File: config.mk
export PLATFORM = asap7
export DESIGN_NAME = mat_cache_seq
export DESIGN_NICKNAME = d
export VERILOG_FILES = /design/src/rtl/mat_pkg.sv /design/src/rtl/mat_seq_counter.sv /design/src/rtl/mat_cache_seq.sv
export SDC_FILE = /design/constraint.sdc
export NUM_CORES = 1
export LEC_CHECK = 0
export BUFFER_PORTS_ARGS = -buffer_cell BUFx2_ASAP7_75t_R
export CELL_PAD_IN_SITES_DETAIL_PLACEMENT = 1
export CELL_PAD_IN_SITES_GLOBAL_PLACEMENT = 1
export CORE_MARGIN = 1
export CORE_UTILIZATION = 41
export CORNER = TC
export CTS_CLUSTER_SIZE = 10
export DETAILED_ROUTE_END_ITERATION = 8
export HOLD_SLACK_MARGIN = 8.0
export PLACE_DENSITY_LB_ADDON = 0.1
export REMOVE_ABC_BUFFERS = 1
export SETUP_SLACK_MARGIN = 10.0
export SLEW_MARGIN = 20
export SYNTH_ARGS = -nofsm -noshare
export SYNTH_HDL_FRONTEND = slang
export SYNTH_SLANG_ARGS = --single-unit
File: constraint.sdc
# times in ps, capacitances in fF
create_clock -name clock -period 650 [get_ports clock]
set_input_delay 65 -clock clock [delete_from_list [all_inputs] [get_ports clock]]
set_output_delay 65 -clock clock [all_outputs]
set_load 0.5 [all_outputs]
File: src/rtl/mat_pkg.sv
// Shared types for the matrix cache and its command sequencer.
package mat_pkg;

    // Write controls understood by the matrix cache.
    typedef enum logic [2:0] {
        WRITE_DISABLE   = 3'd0,
        WRITE_ROW       = 3'd1,
        WRITE_COL       = 3'd2,
        WRITE_DIAG      = 3'd3,
        WRITE_TRANSPOSE = 3'd4
    } MatDataWriteOp_t;

    // Read controls understood by the matrix cache.
    typedef enum logic [1:0] {
        READ_ROW  = 2'd0,
        READ_COL  = 2'd1,
        READ_DIAG = 2'd2
    } MatDataReadOp_t;

    // Commands accepted by the sequencer.
    typedef enum logic [2:0] {
        LOAD_ROW   = 3'd0,
        LOAD_COL   = 3'd1,
        LOAD_DIAG  = 3'd2,
        STORE_ROW  = 3'd3,
        STORE_COL  = 3'd4,
        STORE_DIAG = 3'd5,
        TRANSPOSE  = 3'd6
    } MatSeqOp_t;

    // Sequencer states.
    typedef enum logic [1:0] {
        IDLE  = 2'd0,
        LOAD  = 2'd1,
        STORE = 2'd2,
        XPOSE = 2'd3
    } MatSeqState_t;

    function automatic logic is_load_op(input MatSeqOp_t op);
        return (op == LOAD_ROW) || (op == LOAD_COL) || (op == LOAD_DIAG);
    endfunction

    function automatic logic is_store_op(input MatSeqOp_t op);
        return (op == STORE_ROW) || (op == STORE_COL) || (op == STORE_DIAG);
    endfunction

    function automatic logic is_diag_op(input MatSeqOp_t op);
        return (op == LOAD_DIAG) || (op == STORE_DIAG);
    endfunction

    // Cache write control used for each accepted load beat.
    function automatic MatDataWriteOp_t load_write_op(input MatSeqOp_t op);
        case (op)
            LOAD_ROW:  return WRITE_ROW;
            LOAD_COL:  return WRITE_COL;
            LOAD_DIAG: return WRITE_DIAG;
            default:   return WRITE_DISABLE;
        endcase
    endfunction

    // Cache read control presented during a store.
    function automatic MatDataReadOp_t store_read_op(input MatSeqOp_t op);
        case (op)
            STORE_COL:  return READ_COL;
            STORE_DIAG: return READ_DIAG;
            default:    return READ_ROW;
        endcase
    endfunction

endpackage

File: src/rtl/mat_seq_counter.sv
// Beat counter for the sequencer: counts 0..WIDTH-1, wraps on the last beat.
module mat_seq_counter
    import mat_pkg::*;
#(
    parameter int WIDTH = 128,
    localparam int WA = (WIDTH > 1) ? $clog2(WIDTH) : 1
) (
    input  logic          clock,
    input  logic          reset,
    input  logic          clr,
    input  logic          en,
    output logic [WA-1:0] count,
    output logic          last
);

    assign last = (count == WA'(WIDTH - 1));

    // Clear wins over a beat; a beat on the last position wraps back to zero.
    always_ff @(posedge clock or posedge reset) begin
        if (reset) begin
            count <= '0;
        end else if (clr) begin
            count <= '0;
        end else if (en) begin
            count <= last ? '0 : count + 1'b1;
        end
    end

endmodule

File: src/rtl/mat_cache_seq.sv
// Command sequencer for the matrix cache: turns row/column/diagonal load and
// store commands into WIDTH-beat streams of cache controls, and transposes in
// a single cycle.
module mat_cache_seq
    import mat_pkg::*;
#(
    parameter int WIDTH      = 128,
    parameter int CACHE_SIZE = 4,
    localparam int WA = (WIDTH > 1) ? $clog2(WIDTH) : 1,
    localparam int CA = (CACHE_SIZE > 1) ? $clog2(CACHE_SIZE) : 1
) (
    input  logic            clock,
    input  logic            reset,
    input  logic            cmd_valid,
    output logic            cmd_ready,
    input  MatSeqOp_t       cmd_op,
    input  logic [CA-1:0]   cmd_addr1,
    input  logic [CA-1:0]   cmd_addr2,
    input  logic            in_valid,
    output logic            in_ready,
    output logic            out_valid,
    input  logic            out_ready,
    output MatDataWriteOp_t write_op,
    output logic [CA-1:0]   write_addr1,
    output logic [CA-1:0]   write_addr2,
    output logic [WA-1:0]   write_param,
    output MatDataReadOp_t  read_op,
    output logic [CA-1:0]   read_addr1,
    output logic [CA-1:0]   read_addr2,
    output logic [WA-1:0]   read_param,
    output logic            busy,
    output logic            done,
    output logic            cmd_err
);

    MatSeqState_t  state;
    MatSeqState_t  state_nxt;
    MatSeqOp_t     op_q;
    logic [CA-1:0] addr1_q;
    logic [CA-1:0] addr2_q;
    logic          done_q;
    logic          err_q;

    logic          accept;
    logic          bad_diag;
    logic          beat;
    logic [WA-1:0] beat_cnt;
    logic          beat_last;

    // A diagonal op needs two distinct slots; equal slots are rejected.
    assign bad_diag = is_diag_op(cmd_op) && (cmd_addr1 == cmd_addr2);

    mat_seq_counter #(
        .WIDTH (WIDTH)
    ) u_counter (
        .clock (clock),
        .reset (reset),
        .clr   (accept),
        .en    (beat),
        .count (beat_cnt),
        .last  (beat_last)
    );

    // State, latched command and the one-cycle status pulses.
    always_ff @(posedge clock or posedge reset) begin
        if (reset) begin
            state   <= IDLE;
            op_q    <= LOAD_ROW;
            addr1_q <= '0;
            addr2_q <= '0;
            done_q  <= 1'b0;
            err_q   <= 1'b0;
        end else begin
            state  <= state_nxt;
            done_q <= (state != IDLE) && (state_nxt == IDLE);
            err_q  <= accept && bad_diag;
            if (accept && !bad_diag) begin
                op_q    <= cmd_op;
                addr1_q <= cmd_addr1;
                addr2_q <= cmd_addr2;
            end
        end
    end

    // Next state and cache controls, straight from state, counter and handshakes.
    always_comb begin
        state_nxt = state;
        accept    = 1'b0;
        beat      = 1'b0;
        cmd_ready = 1'b0;
        in_ready  = 1'b0;
        out_valid = 1'b0;
        write_op  = WRITE_DISABLE;
        read_op   = READ_ROW;
        case (state)
            IDLE: begin
                cmd_ready = 1'b1;
                if (cmd_valid) begin
                    accept = 1'b1;
                    if (!bad_diag) begin
                        if (is_load_op(cmd_op)) begin
                            state_nxt = LOAD;
                        end else if (is_store_op(cmd_op)) begin
                            state_nxt = STORE;
                        end else if (cmd_op == TRANSPOSE) begin
                            state_nxt = XPOSE;
                        end
                    end
                end
            end
            LOAD: begin
                in_ready = 1'b1;
                if (in_valid) begin
                    beat     = 1'b1;
                    write_op = load_write_op(op_q);
                    if (beat_last) begin
                        state_nxt = IDLE;
                    end
                end
            end
            STORE: begin
                out_valid = 1'b1;
                read_op   = store_read_op(op_q);
                if (out_ready) begin
                    beat = 1'b1;
                    if (beat_last) begin
                        state_nxt = IDLE;
                    end
                end
            end
            XPOSE: begin
                write_op  = WRITE_TRANSPOSE;
                state_nxt = IDLE;
            end
            default: begin
                state_nxt = IDLE;
            end
        endcase
    end

    assign write_addr1 = addr1_q;
    assign write_addr2 = addr2_q;
    assign read_addr1  = addr1_q;
    assign read_addr2  = addr2_q;
    assign write_param = beat_cnt;
    assign read_param  = beat_cnt;
    assign busy        = (state != IDLE);
    assign done        = done_q;
    assign cmd_err     = err_q;

endmodule

== After elaboration in Yosys (flattened, before gate mapping) ==
Cells that the tools add are included.

* Register bits: 18
* Bits in read-only memories: 0
* Memories: 0
* Input bits: 12
* Logic and storage cells: 64
* Bits in latches: 0
* RAM bits: 0
* Output and inout bits: 33

* Reduce and logical (&&, ||, !) cells: 16
* Muxes and demuxes: 25
* Bitwise logic cells: 0
* Equal/unequal tests: 15
* Shift-type cells: 0
* Multiply operators: 0
* Add/sub/neg operators: 1
* Divide/modulo/power cells: 0
* Order comparisons: 0

{| class="wikitable"
|+ Operator list
! operator !! count
|-
| $mux 7 || 3
|-
| $mux 2 || 10
|-
| $eq 3x3->1 const B || 5
|-
| $eq 3x2->1 const B || 3
|-
| $pmux 2 s4 || 1
|-
| $add 7x1->7 const B || 1
|-
| $eq 7x7->1 const B || 1
|-
| $mux 1 || 7
|-
| $eq 3x1->1 const B || 2
|-
| $logic_not 3->1 || 2
|-
| $pmux 2 s3 || 1
|-
| $pmux 3 s2 || 1
|-
| $logic_or 1x1->1 || 5
|-
| $eq 2x2->1 const B || 2
|-
| $logic_and 1x1->1 || 4
|-
| $logic_not 2->1 || 2
|-
| $pmux 2 s2 || 1
|-
| $reduce_bool 2->1 || 2
|-
| $eq 2x1->1 const B || 1
|-
| $eq 2x2->1 || 1
|-
| $pmux 1 s2 || 1
|-
| $logic_not 1->1 || 1
|}

== Logic depth before layout (Yosys ltp) ==
Gate-level depths: netlist of the first run.

* Word-level depth: 10
* Depth in mapped cells: 6
* Depth with buffers taken out: 5

== Hierarchy ==
Synthesis of the first run repeated with hierarchy kept, for this count alone.

* Cell total of the unflattened synthesis: 124
* Area total of the unflattened synthesis: 16.257 µm²

{| class="wikitable"
|+ Modules (own cells, without submodules)
! module !! area each (µm²) !! cells each !! sequential area each (µm²) !! times used
|-
| mat_cache_seq || 10.877 || 84 || 4.170 || 1
|-
| mat_seq_counter || 5.380 || 40 || 2.654 || 1
|}

== Worst setup path before layout of the first run ==
No wires, ideal clock.

* Path type: reg-to-reg
* Start: register u_counter.count[0]
* End: register done_q, in the netlist done
* Buffers on the path: 1
* Cell stages (with the launch flop): 7
* Clock period less this slack: 258.9 ps
* Slack: 391.1 ps
* Data required time: 623.5 ps
* Library setup time: 26.5 ps
* Data arrival time: 232.3 ps
* Cell sequence: DFFASRHQNx1 OR5x2 NOR3x2 NAND2x1 AO32x1 BUFx6f AOI211x1

* Longest elaborated chain between the ends: 6
* Elaborated cells on any way between the ends: 7
* Those cells by class: eq/ne: 1; mux: 4; reduce/logical: 2

{| class="wikitable"
|+ Ends and longest elaborated chain
! item !! line !! text
|-
| start: declaration || mat_seq_counter.sv:12 || <nowiki>output logic [WA-1:0] count,</nowiki>
|-
| start signal: assignment || mat_seq_counter.sv:25 || <nowiki>count <= last ? '0 : count + 1'b1;</nowiki>
|-
| $eq 7x7->1 (*) || mat_seq_counter.sv:16 || <nowiki>assign last = (count == WA'(WIDTH - 1));</nowiki>
|-
| $mux 2 (*) || mat_cache_seq.sv:116, mat_cache_seq.sv:126 ||
|-
| $mux 2 (on tied branches) || mat_cache_seq.sv:124, mat_cache_seq.sv:113 ||
|-
| $pmux 2 s4 (*) || mat_cache_seq.sv:95 || <nowiki>case (state)</nowiki>
|-
| named net state_nxt[1] || mat_cache_seq.sv:37 || <nowiki>MatSeqState_t state_nxt;</nowiki>
|-
| $logic_not 2->1 (*) || mat_cache_seq.sv:75 || <nowiki>done_q <= (state != IDLE) && (state_nxt == IDLE);</nowiki>
|-
| $logic_and 1x1->1 (*) || mat_cache_seq.sv:75 ||
|-
| end signal: assignment || mat_cache_seq.sv:75 ||
|-
| end: declaration || mat_cache_seq.sv:41 || <nowiki>logic done_q;</nowiki>
|}

The timed path passes the listed nets; every way through them passes the cells marked *.
A chain may end at the register's enable or synchronous reset.

== Final worst setup path of the first run ==
* Start: register state[0]
* End: output port write_op[0]

* Longest elaborated chain between the ends: 2
* Elaborated cells on any way between the ends: 3
* Those cells by class: eq/ne: 2; mux: 1

{| class="wikitable"
|+ Ends and longest elaborated chain
! item !! line !! text
|-
| start: declaration || mat_cache_seq.sv:36 || <nowiki>MatSeqState_t state;</nowiki>
|-
| start signal: assignment || mat_cache_seq.sv:74 || <nowiki>state <= state_nxt;</nowiki>
|-
| $eq 2x2->1 or $eq 2x1->1 (tied branches) || mat_cache_seq.sv:95 ||
|-
| $pmux 3 s2 (*) || mat_cache_seq.sv:95 ||
|-
| end: declaration || mat_cache_seq.sv:23 || <nowiki>output MatDataWriteOp_t write_op,</nowiki>
|}

Mark *: on every way between the ends. The rest lies on a longest branch, timed or not.

==> key figures, run 1 <==
Floorplan
  • Die X: ~8.2 um
  • Starting Density: 43.6%
  • Row cnt: 22
  • IO Pins: 45
  • Die ar.: roughly 68 sq um
  • Core box area: 36.6 sq um
  • Die H: just over 8 um

Timing
  • Final Hold Fails: 0
  • Worst Tran Pin Value: about 150 ps
  • Worst hold margin: ~38 ps
  • Final Critical Period: about 310 ps
  • Tcrit/Tclk final: between 40% and 50%
  • Final worst-path setup slack: approximately 340 ps
  • Max-slew violations: 0
  • Setup TNS: 0 ps
  • Clock skew: 3.62 ps
  • FMAX: between 3000 and 4000 MHz
  • Worst slew margin: a little over half
  • Unrepaired setup endpoints after global routing: no
  • Final setup violation count: 0

Worst setup path
  • Worst Path Arrival: 243 ps
  • CP Max Fanout: 8
  • CP max-delay cell: DFFASRHQNx1
  • Crit end category: output port
  • Kind of cell adding the most delay to the critical path: flip-flops
  • CP max stage delay: ~88 ps
  • CP Class: flop to output port
  • CP Cell Sequence: INVx1 > AND2x2 > AND4x1 > BUFx2
  • Req. time, crit path: ~600 ps
  • WP buf/inv: 2
  • Setup crit start kind: flop

Synthesis
  • Register area share after synthesis: 42.8%
  • YS warnings: 1
  • Avg Inst Size Synth: about 0.13 sq um
  • #FFs+latches synth: 18
  • Synthesized area: between 15 and 20 sq um
  • Unique masters post-synth: 26
  • Post-Syn Instances: between 100 and 150

Power
  • Peak supply drop: 1.78 mV
  • Total power: ~0.00015 W
  • PD cells: 7210 nW/um^2
  • Leak Pwr: around 14 nW

Place
  • Final Wtd Congestion: slightly below 0.5
  • Port-buffer cells: between 40 and 50
  • Post-placement cell area: approximately 20 sq um
  • Detailed placement HPWL: around 260 um
  • Setup WS pre-CTS: between 300 and 400 ps

Drt
  • DRC: 0
  • Vias/cell: about 5.4
  • Drt total wl: about 320 um
  • Number of routed nets with antenna violations: 0
  • Vias: 1168
  • Pre-antenna DRT Iters: 3
  • Wire per inst: ~1.5 um
  • Iteration-0 DRC Markers: 23

Clock tree
  • Htree depth: 1
  • Post-CTS setup buffer count: 0
  • Latest clock arrival within the worst-skew pair: roughly 45 ps
  • Maximum clock path buffer count: 2
  • Root buf cell: BUFx2
  • Clk sinks: 18
  • CTS tree: done
  • CTS-repair resized insts: 0
  • CTS Hold Buffers Added: 0
  • Worst-path clk slew: 32 ps
  • CTS Buf Count: 3

Final layout
  • Layout cell share with drive strength beyond 1: a little over two fifths
  • Fin area: roughly 20 sq um
  • Post-layout net count: 184
  • N_diodes: 0
  • Layout area overhead: 27.9%
  • Leading cell type in the layout, fill and taps excluded: BUFx2
  • Most frequent cells in the layout: BUFx2 (47), INVx1 (23), DFFASRHQNx1 (18), TIEHIx1 (18), AND2x2 (9)

Flow run
  • Max-Cap Viols: 0

GRT
  • Global-route wire length before repair: about 530 um
  • Vias in the first global route: about 1200
  • GRT overflow: 0
  • Total GRT Usage: under 10%
  • Pin count of the biggest net entering global routing: 19

Min path
  • Hold Path Class: primary input to flop

Run status
  • Status: finished, final reports clean
## worst paths after layout
path	startpoint	endpoint	slack, ps	cells past startpoint
worst max-delay path	state[0]	write_op[0]	342	4
min in group asynchronous	reset	read_addr2[0]	51	2
max in group asynchronous	reset	state[0]	570	2
worst min register to register	op_q[1]	op_q[1]	70	1
worst min-delay path	cmd_addr1[0]	read_addr1[0]	38	2
worst max register to register	state[1]	u_counter.count[3]	383	5
## synth_stat cells
master / number / area (sq um)
BUFx3: 1 / 0.0875
AOI21x1: 1 / 0.117
DFFASRHQNx1: 18 / 6.82
OAI21x1: 3 / 0.350
INVx1: 23 / 1.01
AO21x1: 7 / 0.612
NOR2x1: 3 / 0.262
BUFx6f: 1 / 0.146
AND4x1: 4 / 0.408
AND2x2: 9 / 0.787
NOR3x2: 1 / 0.292
OR5x2: 1 / 0.131
TIEHIx1: 1 / 0.0437
AOI22x1: 1 / 0.146
AOI211x1: 1 / 0.175
XOR2x2: 1 / 0.160
OA211x2: 2 / 0.233
OR3x1: 4 / 0.350
AO32x1: 2 / 0.233
AND3x1: 6 / 0.525
OR4x1: 1 / 0.102
OA21x2: 6 / 0.612
NAND2x1: 5 / 0.437
XNOR2x2: 5 / 0.802
AO221x1: 1 / 0.146
BUFx2: 13 / 0.948
## registers in the layout, summed over array words and instances, names as in the netlist
signal	count
state	2
read_addr1	2
read_addr2	2
op_q	3
u_counter.count	7
cmd_err	1
done	1
## kinds of logic after synthesis
group	share of synthesized area, %
buffers and inverters	13.7
other	0.274
flip-flops	42.8
XOR/XNOR	6.04
AND/OR/NAND/NOR	20.7
AO/OA/AOI/OAI	16.5
## area by class of cell
cell class	instances	area (sq um)
multi-input combinational	64	6.88
tap	44	1.28
clock buffer	4	0.394
fill	282	16.2
tie	18	0.787
inverter	23	1.01
sequential	18	6.82
timing repair buffer	44	3.21
## routing by layer
metal | up-vias | part of all wire [%] | wire length, um | track usage, %
M1 | 462 | - | - | -
M2 | 609 | 35 | 112 | 12.3
M3 | 69 | 49 | 155 | 12.0
M4 | 28 | 9.4 | 30 | 2.52
M5 | 0 | 6.6 | 21 | 3.29
M6 | 0 | 0 | 0 | 0
M7 | - | 0 | 0 | 0
## metrics by stage
step / util [%] / cells
final: 55.7 / 215
after global routing: 55.7 / 215
after CTS: 55.7 / 215
after detailed placement: 54.7 / 211
after global placement: 54.7 / 211
after floorplan: - / 123
## power breakdown
group	leakage (nW)	internal, W	switching (W)
clock	0.443	0.00000991	0.0000103
sequential	2.98	0.0000437	0.0000108
combinational	10.8	0.0000403	0.0000319
## worst register-to-register path, delay by kind of cell, from the launching register on
family                    cells  stage delay (ps)
xor gates and xnor gates      1               33
DFF                           1               83
buffers and inverters         1               29
and+or+nand+nor               2               74
AOI/OAI and AO/OA             1               33
Power figures use the tool's default switching activity.
==> run 2: changes to the inputs <==
CORE_UTILIZATION = 34   (was 41)
clock period = 270 ps   (was 650 ps; I/O delays follow)
==> run 2 against run 1 <==
Die area increased by 15%. First-iteration DRC count decreased by 26%. Sequential power increased by 120%. Critical path depth unchanged. Largest cell class unchanged. Global-route usage decreased by 0.55 points. Worst setup slack got worse by 320 ps. Worst hold slack got worse by 24 ps. Register-to-register slack got worse by 360 ps. Power increased by 150%. Cell area increased by 6.1%. Combinational power increased to 2.9 times the previous value.
==> key figures, run 2 (same netlist as run 1, synthesis figures left out) <==
Floorplan
  • Core box area: 45.9 sq um
  • Starting Density: 34.7%
  • Die H: 8.85 um
  • Die ar.: a little under 80 sq um
  • Row cnt: 25
  • Die X: 8.85 um
  • IO Pins: 45

Drt
  • Drt total wl: roughly 340 um
  • Vias/cell: around 5.4
  • Vias: between 1000 and 1500
  • WL M2: about 120 um
  • Wire per inst: between 1 and 1.5 um
  • Iteration-0 DRC Markers: 17
  • Number of routed nets with antenna violations: 0
  • Pre-antenna DRT Iters: 2
  • M3 wire len: about 180 um
  • M4 routed WL: around 25 um
  • DRC: 0

Worst setup path
  • Req. time, crit path: around 240 ps
  • Worst Path Arrival: 222 ps
  • CP Max Fanout: 4
  • Setup crit start kind: flop
  • Crit end category: output port
  • CP Class: flop to output port

Clock tree
  • Root buf cell: BUFx2
  • CTS tree: done
  • Latest clock arrival within the worst-skew pair: 44 ps
  • CTS Buf Count: 3
  • Worst-path clk slew: 31 ps
  • Htree depth: 1
  • Clk sinks: 18
  • Maximum clock path buffer count: 2

Place
  • Detailed placement HPWL: ~280 um
  • Final Wtd Congestion: about 0.5
  • Setup WS pre-CTS: about 18 ps
  • Port-buffer cells: 44

Final layout
  • Post-layout net count: just under 200
  • Layout area overhead: 35.7%
  • Largest Register: u_counter.count
  • N_diodes: 0
  • Leading cell type in the layout, fill and taps excluded: BUFx2
  • Largest registers: u_counter.count: 7 flops, op_q: 3 flops
  • Layout cell share with drive strength beyond 1: between 40% and 50%
  • Most frequent cells in the layout: BUFx2 (53), INVx1 (22), DFFASRHQNx1 (18), TIEHIx1 (18)
  • Max FFs per register: 7

Power
  • Flop pwr share: 33.4%
  • Clk network pwr share: around a tenth
  • Psw: ~0.00013 W
  • Leak Pwr: 15.7 nW
  • P_int: ~0.00023 W
  • PD cells: roughly 17000 nW/um^2
  • Peak supply drop: 2.42 mV
  • Switching Fraction: 36.4%
  • Comb pwr share: 56.9%

GRT
  • Total GRT Usage: under 10%
  • GRT overflow: 0
  • Global-route wire length before repair: 555 um
  • Vias in the first global route: about 1300
  • Pin count of the biggest net entering global routing: 19

Min path
  • Hold Path Class: primary input to asynchronous set/reset pin

Timing
  • Final worst-path setup slack: between 20 and 25 ps
  • Tcrit/Tclk final: 92.2%
  • Unrepaired setup endpoints after global routing: no
  • Final Hold Fails: 0
  • Setup TNS: 0 ps
  • Clock skew: 3.24 ps
  • Max-slew violations: 0
  • Final setup violation count: 0
  • FMAX: 4020 MHz
  • Final Critical Period: between 200 and 250 ps
  • Worst Tran Pin Value: around 150 ps
  • Worst slew margin: ~52%

Flow run
  • Max-Cap Viols: 0

Run status
  • Status: finished, final reports clean
[run 2: cell types whose count changed in the layout (fill, tap and decap cells not counted)]
cell | before | now
BUFx8 | 1 | 0
INVx1 | 23 | 22
INVx2 | 0 | 1
BUFx2 | 47 | 53
BUFx3 | 0 | 9
[run 2: area by class of cell]
type / count / area (sq um)
clock buffers: 3 / 0.219
repair buffers: 59 / 4.43
tie cells: 18 / 0.787
fillers: 340 / 24.3
inverters: 23 / 1.02
well taps: 50 / 1.46
flip-flops and latches: 18 / 6.82
multi-input cells: 64 / 6.88
[run 2: repair_timing]
item / in CTS / in global routing
hold buffers: 6 / 0
hold endpoints to repair: 6 / 0
gates resized for setup: 0 / 1
setup buffers: 4 / 0
endpoints found under the setup margin: 4 / 1
[run 2: stage by stage]
| step | std cells | hold slack [ps] | cell area [sq um] | total power (W) | util, % |
|---|---|---|---|---|---|
| floorplan | 123 | 37.7 | 15.5 | 0.000245 | - |
| global placement | 222 | 56.6 | 20.6 | 0.000319 | 44.9 |
| detailed placement | 222 | 56.8 | 20.6 | 0.000322 | 44.9 |
| CTS | 235 | 13.2 | 21.6 | 0.000369 | 47.0 |
| global route | 235 | 13.9 | 21.6 | 0.000382 | 47.1 |
| finish | 235 | 14.6 | 21.6 | 0.000365 | 47.1 |
[run 2: power by group through the flow]
stage / combinational [W] / sequential [W] / clock [W]
6_report: 0.000208 / 0.000122 / 0.0000355
5_1_grt: 0.000221 / 0.000124 / 0.0000378
4_1_cts: 0.000211 / 0.000122 / 0.0000366
3_5_place_dp: 0.000193 / 0.000129 / 0
3_3_place_gp: 0.000191 / 0.000128 / 0
2_1_floorplan: 0.000116 / 0.000130 / 0
[run 2: path summary, 6_finish.rpt]
check                                      to               start  slack [ps]  cells past startpoint
max                                read_op[1]            state[1]          21                      4
min                        u_counter.count[1]               reset          15                      2
max reg2reg                u_counter.count[6]  u_counter.count[3]          21                      4
min reg2reg                           op_q[1]             op_q[1]          70                      1
max in group asynchronous             op_q[0]               reset         227                      2
min in group clock                   state[0]            in_valid          15                      3
[run 2: worst max-delay path: stages, from the launching register on]
cell and delay (ps):
DFFASRHQNx1 74, INVx1 24, AND2x2 28, AND4x1 31, BUFx2 19
[run 2: metal layers]
layer | part of all wire [%] | global-route usage (%)
M4 | 7.3 | 1.86
M3 | 51 | 11.8
M7 | 0 | 0
M2 | 34 | 10.7
M6 | 0 | 0
M5 | 6.4 | 2.57
==> run 3: changes to the inputs <==
--- a/config.mk
+++ b/config.mk
@@ -10,2 +10,3 @@
 export CELL_PAD_IN_SITES_GLOBAL_PLACEMENT = 1
+export CORE_ASPECT_RATIO = 0.75
 export CORE_MARGIN = 1
--- a/constraint.sdc
+++ b/constraint.sdc
@@ -4,2 +4,2 @@
 set_output_delay 27 -clock clock [all_outputs]
-set_load 0.5 [all_outputs]
+set_load 1 [all_outputs]
==> run 3 against run 2 <==
Routed wire length is 10% higher. First-iteration DRC count up 12%. Worst hold slack got worse by 1.7 ps. Via count unchanged. Cell count down 2.6%. Die area grew 0.36%. Largest cell class unchanged. Largest power group unchanged. Highest routed layer unchanged.
==> key figures, run 3 (same netlist as run 1, synthesis figures left out) <==
Run status
  • Status: finished, final reports clean

Place
  • Final Wtd Congestion: 0.531
  • Setup WS pre-CTS: between 15 and 20 ps
  • Port-buffer cells: 44
  • Detailed placement HPWL: 305 um

Worst setup path
  • R2R depth: 4
  • Reg-to-reg setup timing slack: roughly 18 ps
  • CP max-delay cell: DFFASRHQNx1
  • Setup crit start kind: flop
  • CP Max Fanout: 6
  • CP Class: flop to output port
  • Worst Path Arrival: ~230 ps
  • CP max stage delay: around 80 ps
  • Crit end category: output port
  • Req. time, crit path: 243 ps
  • CP Launch Point: state[0]
  • CP Cell Sequence: BUFx3 > AND2x2 > AND4x1 > BUFx2
  • Reg2Reg Launch Point: u_counter.count[3]

Final layout
  • Leading cell type in the layout, fill and taps excluded: BUFx2
  • Layout cell share with drive strength beyond 1: 48.1%
  • Max FFs per register: 7
  • Largest Register: u_counter.count
  • N_diodes: 0
  • Largest registers: u_counter.count: 7 flops, op_q: 3 flops
  • Post-layout net count: 200
  • Most frequent cells in the layout: BUFx2 (53), INVx1 (22), DFFASRHQNx1 (18), TIEHIx1 (18), BUFx3 (10)
  • Layout area overhead: 36.2%

Floorplan
  • Die X: 9.91 um
  • Core box area: ~44 sq um
  • Starting Density: between 30% and 40%
  • IO Pins: 45
  • Die H: a little under 8 um
  • Row cnt: 21
  • Die ar.: 78.5 sq um

Drt
  • Vias/cell: 5.51
  • Pre-antenna DRT Iters: 2
  • Drt total wl: roughly 380 um
  • Iteration-0 DRC Markers: 19
  • Vias: 1261
  • Wire per inst: between 1.5 and 2 um
  • Number of routed nets with antenna violations: 0
  • DRC: 0

Power
  • Flop pwr share: between 30% and 40%
  • Clk network pwr share: around 12%
  • PD cells: about 18000 nW/um^2
  • Psw: roughly 0.00014 W
  • Comb pwr share: around 56%
  • P_int: approximately 0.00025 W
  • Leak Pwr: 16.3 nW
  • Peak supply drop: about 4.7 mV
  • Total power: 0.000391 W
  • Switching Fraction: between 30 and 40%

Timing
  • Final worst-path setup slack: between 10 and 15 ps
  • Final setup violation count: 0
  • Clock skew: roughly 3.8 ps
  • Tcrit/Tclk final: 94.6%
  • Unrepaired setup endpoints after global routing: yes
  • Worst Tran Pin Value: ~160 ps
  • Max-slew violations: 0
  • Final Critical Period: between 200 and 300 ps
  • FMAX: 3920 MHz
  • Setup TNS: 0 ps
  • Final Hold Fails: 0
  • Worst slew margin: 51.3%

GRT
  • Pin count of the biggest net entering global routing: 19
  • GRT overflow: 0
  • Global-route wire length before repair: between 500 and 600 um
  • Vias in the first global route: around 1300
  • Total GRT Usage: a little over 6%

Min path
  • Hold Path Class: primary input to asynchronous set/reset pin

Clock tree
  • CTS Buf Count: 3
  • Latest clock arrival within the worst-skew pair: between 40 and 50 ps
  • CTS tree: done
  • Maximum clock path buffer count: 2
  • Htree depth: 1
  • Worst-path clk slew: 32 ps
  • Root buf cell: BUFx2
  • Clk sinks: 18

Flow run
  • Max-Cap Viols: 0
## run 3: path summary, 6_finish.rpt
| path | end |
|---|---|
| setup / recovery | read_op[0] |
| setup reg to reg | u_counter.count[6] |
| max in group asynchronous | op_q[1] |
| hold / removal | u_counter.count[0] |
| min in group clock | state[0] |
| hold reg to reg | op_q[1] |
## run 3: area by class of cell
type,count,area (sq um)
sequential,18,6.82
fill,336,22.7
multi-input combinational,64,6.94
clock buffer,4,0.394
inverter,23,1.02
timing repair buffer,60,4.52
tie,18,0.787
tap,42,1.22
## run 3: metal layers
metal / track usage [%] / wire length, um / vias to the layer above
M5: 1.66 / 18 / 0
M1: - / - / 494
M2: 12.5 / 152 / 673
M7: 0 / 0 / -
M3: 12.2 / 173 / 70
M4: 3.46 / 34 / 24
M6: 0 / 0 / 0
## run 3: timing repair
action	CTS	global route
setup buffers	3	2
endpoints found under the hold margin	6	0
hold buffers	6	0
setup endpoints to repair	4	4
gates resized for setup	1	1
pin swaps	0	0
## run 3: power groups by stage
stage	Clock (W)	Sequential, W	Combinational (W)
final	0.0000482	0.000123	0.000220
after CTS	0.0000503	0.000123	0.000218
after global placement	0	0.000127	0.000200
after floorplan	0	0.000130	0.000124
after global routing	0.0000521	0.000125	0.000233
after detailed placement	0	0.000129	0.000203
## run 3: per-stage QoR
step	instances	area [sq um]	hold WS [ps]	util [%]
6_report	229	21.7	12.9	48.9
5_1_grt	229	21.7	11.0	48.9
4_1_cts	227	21.5	11.1	48.5
3_5_place_dp	214	20.4	56.9	45.9
3_3_place_gp	214	20.4	56.7	45.9
2_1_floorplan	123	15.5	37.7	-
## run 3: critical path: cells and delay by family, from the launching register on
| kind | cells | cell delay (ps) |
|---|---|---|
| DFF | 1 | 81 |
| and+or+nand+nor | 2 | 54 |
| buffers and inverters | 2 | 48 |
